==> src/rtl/core_pkg.sv <==
// Shared core types for the decode stage.
//   alu_opcode_e            - operation handed to execute
//   load_store_func_code    - LSU operation
//   write_back_mux_selector - result source for the register writeback
//   decode_state_e          - decode FSM states
//   OPCODE_*                - RV32 major opcode constants
package core_pkg;

    typedef enum logic [1:0] {ALU_NOP, ALU_ADD, ALU_SUB, ALU_SLT} alu_opcode_e;
    typedef enum logic [1:0] {LSU_NONE, LSU_LW, LSU_SW} load_store_func_code;
    typedef enum logic [1:0] {WB_NONE, WB_ALU, WB_LSU} write_back_mux_selector;
    typedef enum logic {RUN, FLUSH} decode_state_e;

    localparam logic [6:0] OPCODE_OP     = 7'b0110011;
    localparam logic [6:0] OPCODE_OPIMM  = 7'b0010011;
    localparam logic [6:0] OPCODE_LOAD   = 7'b0000011;
    localparam logic [6:0] OPCODE_STORE  = 7'b0100011;
    localparam logic [6:0] OPCODE_JAL    = 7'b1101111;
    localparam logic [6:0] OPCODE_BRANCH = 7'b1100011;

endpackage

==> src/rtl/Register_File.sv <==
// Architectural register file: two combinational read ports, one write port.
//   clock, reset              - rising-edge clock, async active-low reset
//   rs1_addr_i/rs2_addr_i     - read addresses; x0 always reads 0
//   rs1_data_o/rs2_data_o     - read data
//   we_i/waddr_i/wdata_i      - write port; writes to x0 are dropped
module Register_File #(
    parameter int unsigned XLEN  = 32,
    parameter int unsigned NREGS = 32,
    localparam int unsigned IdxW = $clog2(NREGS)
) (
    input  logic            clock,
    input  logic            reset,
    input  logic [IdxW-1:0] rs1_addr_i,
    input  logic [IdxW-1:0] rs2_addr_i,
    output logic [XLEN-1:0] rs1_data_o,
    output logic [XLEN-1:0] rs2_data_o,
    input  logic            we_i,
    input  logic [IdxW-1:0] waddr_i,
    input  logic [XLEN-1:0] wdata_i
);

    logic [XLEN-1:0] regs_q [NREGS];

    always_ff @(posedge clock or negedge reset) begin
        if (!reset) begin
            for (int i = 0; i < int'(NREGS); i++) regs_q[i] <= '0;
        end else if (we_i && waddr_i != '0) begin
            regs_q[waddr_i] <= wdata_i;
        end
    end

    assign rs1_data_o = (rs1_addr_i == '0) ? '0 : regs_q[rs1_addr_i];
    assign rs2_data_o = (rs2_addr_i == '0) ? '0 : regs_q[rs2_addr_i];

endmodule

==> src/rtl/decode_scoreboard.sv <==
// Busy-bit scoreboard for registers with an outstanding load.
//   clock, reset            - rising-edge clock, async active-low reset
//   set_valid_i/set_addr_i  - mark a register busy (load accepted)
//   clr_valid_i/clr_addr_i  - writeback clears the busy bit
//   rs1_addr_i/rs2_addr_i   - source registers being decoded
//   rs1_busy_o/rs2_busy_o   - source is busy and not cleared this cycle
module decode_scoreboard #(
    parameter int unsigned NREGS = 32,
    localparam int unsigned IdxW = $clog2(NREGS)
) (
    input  logic            clock,
    input  logic            reset,
    input  logic            set_valid_i,
    input  logic [IdxW-1:0] set_addr_i,
    input  logic            clr_valid_i,
    input  logic [IdxW-1:0] clr_addr_i,
    input  logic [IdxW-1:0] rs1_addr_i,
    input  logic [IdxW-1:0] rs2_addr_i,
    output logic            rs1_busy_o,
    output logic            rs2_busy_o
);

    logic [NREGS-1:0] busy_q, busy_d;

    always_comb begin
        busy_d = busy_q;
        if (clr_valid_i && clr_addr_i != '0) busy_d[clr_addr_i] = 1'b0;
        // Set is applied last so a same-cycle set and clear leaves the bit set.
        if (set_valid_i && set_addr_i != '0) busy_d[set_addr_i] = 1'b1;
    end

    always_ff @(posedge clock or negedge reset) begin
        if (!reset) busy_q <= '0;
        else        busy_q <= busy_d;
    end

    assign rs1_busy_o = (rs1_addr_i != '0) && busy_q[rs1_addr_i] &&
                        !(clr_valid_i && clr_addr_i == rs1_addr_i);
    assign rs2_busy_o = (rs2_addr_i != '0) && busy_q[rs2_addr_i] &&
                        !(clr_valid_i && clr_addr_i == rs2_addr_i);

endmodule

==> src/rtl/pipelined_decode.sv <==
// Single-stage pipelined RV32 decode with load-use interlock, writeback
// forwarding and JAL redirect/flush.
//   clock, reset                     - rising-edge clock, async active-low reset
//   instr_valid_ip/instr_ready_op    - fetch handshake; instr_data_ip, instr_pc_ip
//   ex_valid_op/ex_ready_ip          - execute handshake plus ex_* decoded fields
//   wb_valid_ip/wb_addr_ip/wb_data_ip - register writeback (also forwarded)
//   redirect_valid_op/redirect_pc_op - one-cycle fetch redirect
// Define DECODE_BRANCH_EN to decode BEQ/BNE and redirect on taken branches.
module pipelined_decode
    import core_pkg::*;
#(
    parameter int unsigned XLEN         = 32,
    parameter int unsigned NREGS        = 32,
    parameter int unsigned FLUSH_CYCLES = 1,
    localparam int unsigned IdxW        = $clog2(NREGS)
) (
    input  logic                   clock,
    input  logic                   reset,
    input  logic                   instr_valid_ip,
    output logic                   instr_ready_op,
    input  logic [31:0]            instr_data_ip,
    input  logic [XLEN-1:0]        instr_pc_ip,
    output logic                   ex_valid_op,
    input  logic                   ex_ready_ip,
    output alu_opcode_e            ex_alu_operator_op,
    output logic [XLEN-1:0]        ex_operand_a_op,
    output logic [XLEN-1:0]        ex_operand_b_op,
    output logic [XLEN-1:0]        ex_store_data_op,
    output logic [IdxW-1:0]        ex_rd_op,
    output logic                   ex_lsu_en_op,
    output load_store_func_code    ex_lsu_operator_op,
    output write_back_mux_selector ex_wb_sel_op,
    input  logic                   wb_valid_ip,
    input  logic [IdxW-1:0]        wb_addr_ip,
    input  logic [XLEN-1:0]        wb_data_ip,
    output logic                   redirect_valid_op,
    output logic [XLEN-1:0]        redirect_pc_op
);

    logic [6:0]      opcode, funct7;
    logic [2:0]      funct3;
    logic [IdxW-1:0] rd, rs1, rs2;
    logic [XLEN-1:0] imm_i, imm_s, imm_j;
    logic [XLEN-1:0] rf_rs1, rf_rs2, op_a, op_b;

    assign opcode = instr_data_ip[6:0];
    assign funct3 = instr_data_ip[14:12];
    assign funct7 = instr_data_ip[31:25];
    assign rd     = instr_data_ip[7 +: IdxW];
    assign rs1    = instr_data_ip[15 +: IdxW];
    assign rs2    = instr_data_ip[20 +: IdxW];
    assign imm_i  = XLEN'($signed(instr_data_ip[31:20]));
    assign imm_s  = XLEN'($signed({instr_data_ip[31:25], instr_data_ip[11:7]}));
    assign imm_j  = XLEN'($signed({instr_data_ip[31], instr_data_ip[19:12], instr_data_ip[20],
                                   instr_data_ip[30:21], 1'b0}));

    Register_File #(.XLEN(XLEN), .NREGS(NREGS)) u_rf (
        .clock      (clock),
        .reset      (reset),
        .rs1_addr_i (rs1),
        .rs2_addr_i (rs2),
        .rs1_data_o (rf_rs1),
        .rs2_data_o (rf_rs2),
        .we_i       (wb_valid_ip),
        .waddr_i    (wb_addr_ip),
        .wdata_i    (wb_data_ip)
    );

    // Same-cycle writeback bypasses the register file.
    assign op_a = (rs1 == '0) ? '0 : (wb_valid_ip && wb_addr_ip == rs1) ? wb_data_ip : rf_rs1;
    assign op_b = (rs2 == '0) ? '0 : (wb_valid_ip && wb_addr_ip == rs2) ? wb_data_ip : rf_rs2;

    alu_opcode_e            dec_alu;
    load_store_func_code    dec_lsu_op;
    write_back_mux_selector dec_wb_sel;
    logic [XLEN-1:0]        dec_a, dec_b, dec_store, jump_target;
    logic [IdxW-1:0]        dec_rd;
    logic                   dec_lsu_en, uses_rs1, uses_rs2, is_load, is_jump;

`ifdef DECODE_BRANCH_EN
    logic [XLEN-1:0] imm_b;
    assign imm_b = XLEN'($signed({instr_data_ip[31], instr_data_ip[7], instr_data_ip[30:25],
                                  instr_data_ip[11:8], 1'b0}));
`endif

    always_comb begin
        dec_alu     = ALU_NOP;
        dec_lsu_op  = LSU_NONE;
        dec_wb_sel  = WB_NONE;
        dec_a       = '0;
        dec_b       = '0;
        dec_store   = '0;
        dec_rd      = '0;
        dec_lsu_en  = 1'b0;
        uses_rs1    = 1'b0;
        uses_rs2    = 1'b0;
        is_load     = 1'b0;
        is_jump     = 1'b0;
        jump_target = '0;
        case (opcode)
            OPCODE_OP: begin
                if (funct3 == 3'b000 && funct7 == 7'b0000000)      dec_alu = ALU_ADD;
                else if (funct3 == 3'b000 && funct7 == 7'b0100000) dec_alu = ALU_SUB;
                else if (funct3 == 3'b010 && funct7 == 7'b0000000) dec_alu = ALU_SLT;
                if (dec_alu != ALU_NOP) begin
                    dec_a = op_a; dec_b = op_b; dec_rd = rd; dec_wb_sel = WB_ALU;
                    uses_rs1 = 1'b1; uses_rs2 = 1'b1;
                end
            end
            OPCODE_OPIMM: if (funct3 == 3'b000) begin
                dec_alu = ALU_ADD; dec_a = op_a; dec_b = imm_i; dec_rd = rd;
                dec_wb_sel = WB_ALU; uses_rs1 = 1'b1;
            end
            OPCODE_LOAD: if (funct3 == 3'b010) begin
                dec_alu = ALU_ADD; dec_a = op_a; dec_b = imm_i; dec_rd = rd;
                dec_lsu_en = 1'b1; dec_lsu_op = LSU_LW; dec_wb_sel = WB_LSU;
                uses_rs1 = 1'b1; is_load = 1'b1;
            end
            OPCODE_STORE: if (funct3 == 3'b010) begin
                dec_alu = ALU_ADD; dec_a = op_a; dec_b = imm_s; dec_store = op_b;
                dec_lsu_en = 1'b1; dec_lsu_op = LSU_SW; uses_rs1 = 1'b1; uses_rs2 = 1'b1;
            end
            OPCODE_JAL: begin
                dec_alu = ALU_ADD; dec_a = instr_pc_ip; dec_b = XLEN'(4); dec_rd = rd;
                dec_wb_sel = WB_ALU; is_jump = 1'b1; jump_target = instr_pc_ip + imm_j;
            end
`ifdef DECODE_BRANCH_EN
            OPCODE_BRANCH: if (funct3 == 3'b000 || funct3 == 3'b001) begin
                dec_alu = ALU_SUB; dec_a = op_a; dec_b = op_b;
                uses_rs1 = 1'b1; uses_rs2 = 1'b1;
                // funct3[0] turns BEQ into BNE.
                is_jump = (op_a == op_b) ^ funct3[0];
                jump_target = instr_pc_ip + imm_b;
            end
`endif
            default: ;
        endcase
    end

    decode_state_e state_q, state_d;
    logic [1:0]    flush_cnt_q, flush_cnt_d;
    logic          rs1_busy, rs2_busy, hazard, accept;

    assign hazard = instr_valid_ip && ((uses_rs1 && rs1_busy) || (uses_rs2 && rs2_busy));
    // FLUSH swallows fetch slots unconditionally.
    assign instr_ready_op = (state_q == FLUSH) || (!hazard && (!ex_valid_op || ex_ready_ip));
    assign accept = instr_valid_ip && instr_ready_op && (state_q == RUN);

    decode_scoreboard #(.NREGS(NREGS)) u_scoreboard (
        .clock       (clock),
        .reset       (reset),
        .set_valid_i (accept && is_load),
        .set_addr_i  (rd),
        .clr_valid_i (wb_valid_ip),
        .clr_addr_i  (wb_addr_ip),
        .rs1_addr_i  (rs1),
        .rs2_addr_i  (rs2),
        .rs1_busy_o  (rs1_busy),
        .rs2_busy_o  (rs2_busy)
    );

    always_comb begin
        state_d     = state_q;
        flush_cnt_d = flush_cnt_q;
        unique case (state_q)
            RUN: if (accept && is_jump) begin
                state_d     = FLUSH;
                flush_cnt_d = 2'(FLUSH_CYCLES - 1);
            end
            FLUSH: begin
                if (flush_cnt_q == '0) state_d = RUN;
                else                   flush_cnt_d = flush_cnt_q - 2'd1;
            end
        endcase
    end

    logic ex_valid_q, ex_valid_d;
    assign ex_valid_d = accept ? 1'b1 : (ex_ready_ip ? 1'b0 : ex_valid_q);

    always_ff @(posedge clock or negedge reset) begin
        if (!reset) begin
            state_q            <= RUN;
            flush_cnt_q        <= '0;
            ex_valid_q         <= 1'b0;
            ex_alu_operator_op <= ALU_NOP;
            ex_operand_a_op    <= '0;
            ex_operand_b_op    <= '0;
            ex_store_data_op   <= '0;
            ex_rd_op           <= '0;
            ex_lsu_en_op       <= 1'b0;
            ex_lsu_operator_op <= LSU_NONE;
            ex_wb_sel_op       <= WB_NONE;
            redirect_valid_op  <= 1'b0;
            redirect_pc_op     <= '0;
        end else begin
            state_q           <= state_d;
            flush_cnt_q       <= flush_cnt_d;
            ex_valid_q        <= ex_valid_d;
            redirect_valid_op <= accept && is_jump;
            if (accept && is_jump) redirect_pc_op <= jump_target;
            if (accept) begin
                ex_alu_operator_op <= dec_alu;
                ex_operand_a_op    <= dec_a;
                ex_operand_b_op    <= dec_b;
                ex_store_data_op   <= dec_store;
                ex_rd_op           <= dec_rd;
                ex_lsu_en_op       <= dec_lsu_en;
                ex_lsu_operator_op <= dec_lsu_op;
                ex_wb_sel_op       <= dec_wb_sel;
            end
        end
    end

    assign ex_valid_op = ex_valid_q;

endmodule

==> config.mk <==
export PLATFORM = asap7
export DESIGN_NAME = pipelined_decode
export DESIGN_NICKNAME = d
export VERILOG_FILES = /design/src/rtl/core_pkg.sv /design/src/rtl/Register_File.sv /design/src/rtl/decode_scoreboard.sv /design/src/rtl/pipelined_decode.sv
export SDC_FILE = /design/constraint.sdc
export NUM_CORES = 2
export LEC_CHECK = 0
export ABC_AREA = 0
export BUFFER_PORTS_ARGS = -buffer_cell BUFx2_ASAP7_75t_R
export CORE_MARGIN = 2
export CORE_UTILIZATION = 40
export CORNER = BC
export DETAILED_ROUTE_END_ITERATION = 7
export GPL_TIMING_DRIVEN = 0
export PLACE_DENSITY_LB_ADDON = 0.15
export SLEW_MARGIN = 25
export SYNTH_ARGS = -nofsm -noshare
export SYNTH_HDL_FRONTEND = slang
export SYNTH_SLANG_ARGS = --single-unit
==> constraint.sdc <==
# times in ps, capacitances in fF
create_clock -name clock -period 734 [get_ports clock]
set_input_delay 110.1 -clock clock [delete_from_list [all_inputs] [get_ports clock]]
set_output_delay 110.1 -clock clock [all_outputs]
set_load 5 [all_outputs]
==> results.json <==
{
  "setup_viol": 0,
  "cts_buffers": 67,
  "n_antenna_cell": 0,
  "port_buffers": 237,
  "ys_types": 44,
  "grt_pass1_vias": 79600,
  "required_ps": 805,
  "critPathCapture": "redirect_pc_op[27]",
  "grt_max_degree": 93,
  "worstMarginPinSlew_ps": 278,
  "die_h_um": 56.0,
  "placementRows": 191,
  "layout-drive-gt1-share_pct": 27.2,
  "yosys.area.top_type": "DFFASRHQNx1",
  "end_kind": "register",
  "ff2ff_setup_slack_ps": 414,
  "dieArea_sq_um": 3130,
  "synthArstFlopShare_pct": 100,
  "placed_area_sq_um": 1170,
  "critPathLaunch": "instr_data_ip[21]",
  "fin_cells": 10400,
  "synth_seq_cells": 1167,
  "synthFlopType": "DFFASRHQNx1",
  "post_cts.repair.setup_buffers": 0,
  "setup_tns_ps": 0,
  "core_area_sq_um": 2680,
  "fin_crit_ps": 510,
  "vdd_drop_max_mv": 3.21,
  "route.detailed.drc": 0,
  "layout.nets": 9897,
  "startpoint_type": "input pin",
  "routed_via_density": 9.99,
  "crit_fanout": 10,
  "fin_skew_ps": 10.6,
  "cts_sinks": 1167,
  "fin_crit_sh_pct": 69.5,
  "htreeDepth": 3,
  "fin_area_sq_um": 1210,
  "yosys-top-cells-area": "DFFASRHQNx1 41%, OA211x2 11%, AO21x1 10%, NOR2x1 8.5%, NAND2x1 7.6%",
  "reg2reg_depth": 11,
  "drt-total-wl_mm": 55.9,
  "yosys_warnings": 1,
  "cts_buffer_depth": 3,
  "leakage_nw": 619,
  "finalHoldViolations": 0,
  "synth_top_area_share_pct": 40.9,
  "start_util_pct": 40.4,
  "slew_headroom_pct": 13.1,
  "slew_violations": 0,
  "place_hpwl_mm": 41.9,
  "outcome": "finished, final reports clean",
  "synth_seq_area_share_pct": 40.9,
  "die_w_um": 56.0,
  "rsz0062_at_grt": "no",
  "maxCapViolCount": 0,
  "timing.rr.end": "u_scoreboard.busy_q[9]",
  "wl_m2_mm": 15.6,
  "hold_class": "in -> async",
  "fin_util_pct": 45.1,
  "place_inst": 10300,
  "power_density_nw_per_um2": 7130,
  "finalWorstSetupSlack_ps": 224,
  "grt_usage_pct": 20.2,
  "wl_per_cell_um": 5.37,
  "drt_iter0_markers": 3955,
  "cts_tree": "built",
  "dr_wl_m4_mm": 11.2,
  "ctsHoldBuffers": 0,
  "syn_inst": 8302,
  "vias": 104000,
  "fmax_mhz": 1960,
  "ant_nets": 0,
  "cts_resized": 0,
  "area_growth_pct": 11.8,
  "r2r-start": "u_scoreboard.busy_q[31]",
  "drt-pass1-iter-count": 8,
  "overflow": 0,
  "netlist_area_sq_um": 1080,
  "m3_length_mm": 24.6,
  "crit_type": "in -> reg",
  "routabilityCongestion": 0.737,
  "pre_cts_slack_ps": 165,
  "io_pins": 249,
  "clockRootBuffer": "BUFx16f",
  "synth.avg_cell_area_sq_um": 0.130,
  "clk-insertion-delay-late_ps": 85,
  "clk_pin_slew_ps": 17,
  "crit_arrival_ps": 581,
  "grt_first_pass_wirelength_mm": 70.4
}
report_power, final:
group / internal [mW] / switching [mW]
Sequential: 2.85 / 0.596
Combinational: 1.37 / 1.43
Clock: 1.39 / 0.975
Total: 5.61 / 3.00
stage by stage:
stage | hold slack (ps) | power [mW]
3_3_place_gp | 39.0 | 6.35
4_1_cts | 8.82 | 8.49
6_report | 30.0 | 8.61
3_5_place_dp | 38.4 | 6.18
2_1_floorplan | 36.9 | 5.54
5_1_grt | 22.0 | 8.71
metal layers:
metal	up-vias	global-route usage, %	share of wire (%)
M7	-	0.119	0.075
M6	10	0.651	0.57
M5	167	8.65	7.2
M4	2152	12.6	20
M3	13700	38.1	44
M2	57900	40.3	28
M1	30100	-	-
cell families (layout without fill, tap and decap cells):
logic type	after synthesis	after routing	share of synthesized area [%]
AO/OA/AOI/OAI	2779	2779	26.9
AND/OR/NAND/NOR	2764	2764	22.6
buffers and inverters	1526	1899	8.67
flip-flops	1167	1167	40.9
XOR/XNOR	54	54	0.801
adder cells (fa/ha/maj)	11	11	0.140
other	1	1167	0.00405
cell usage in the layout (no fill, tap or decap), types with 25 or more instances in the layout:
cell / n
OR3x1: 356
INVx1: 696
OAI21x1: 40
NAND2x1: 943
OA21x2: 243
AND2x2: 99
AO22x1: 29
AND4x1: 30
XOR2x2: 43
DFFASRHQNx1: 1167
BUFx24: 62
AO221x1: 113
OA211x2: 979
AND3x1: 155
TIEHIx1: 1167
BUFx16f: 25
OR4x1: 60
AO21x1: 1264
NOR2x1: 1052
OAI22x1: 40
BUFx3: 62
AO32x1: 31
OR2x2: 54
BUFx2: 977
layout make-up:
| type | instances | area [sq um] |
|---|---|---|
| Tap cell | 575 | 16.8 |
| Clock buffer | 94 | 33.6 |
| Timing Repair Buffer | 253 | 22.5 |
| Buffer | 827 | 63.1 |
| Sequential cell | 1167 | 442 |
| Clock inverter | 26 | 3.18 |
| Inverter | 699 | 30.6 |
| Multi-Input combinational cell | 5608 | 545 |
| Tie cell | 1167 | 51.0 |
| Fill cell | 14000 | 1470 |
synthesized netlist by cell type (54+ instances only):
cell,instances
AO21x1,1264
DFFASRHQNx1,1167
NOR2x1,1052
OA211x2,979
NAND2x1,943
BUFx2,733
INVx1,696
OR3x1,356
OA21x2,243
AND3x1,155
AO221x1,113
AND2x2,99
BUFx3,62
OR4x1,60
OR2x2,54
worst min-delay path by stage:
| stage | start | endpoint | slack [ps] | depth (start not counted) |
|---|---|---|---|---|
| 2_1_floorplan | ex_lsu_operator_op[0] | ex_lsu_operator_op[0] | 37 | 1 |
| 3_3_place_gp | u_scoreboard.busy_q[28] | u_scoreboard.busy_q[28] | 39 | 1 |
| 3_5_place_dp | ex_lsu_operator_op[0] | ex_lsu_operator_op[0] | 38 | 1 |
| 4_1_cts | reset | redirect_pc_op[30] | 9 | 1 |
| 5_1_grt | reset | redirect_pc_op[30] | 22 | 1 |
| 6_report | reset | redirect_pc_op[29] | 30 | 1 |
worst max-delay path: stages:
cell	delay [ps]
BUFx6f	14
BUFx3	22
BUFx2	43
BUFx2	50
BUFx2	46
AND2x2	34
FAx1	22
INVx1	11
MAJx2	21
MAJx2	23
AO21x1	23
AO21x1	30
AND4x1	21
AO32x1	27
OR4x1	26
OA211x2	27
registers in the layout (all words and copies together), names as in the netlist:
name / flops
ex_alu_operator_op: 2
ex_lsu_en_op: 1
ex_lsu_operator_op: 2
ex_operand_a_op: 32
ex_operand_b_op: 32
ex_rd_op: 5
ex_store_data_op: 32
ex_valid_op: 1
ex_wb_sel_op: 1
flush_cnt_q: 2
redirect_pc_op: 32
redirect_valid_op: 1
state_q: 1
u_rf.regs_q: 992
u_scoreboard.busy_q: 31
(Power assumes the default switching activity.)
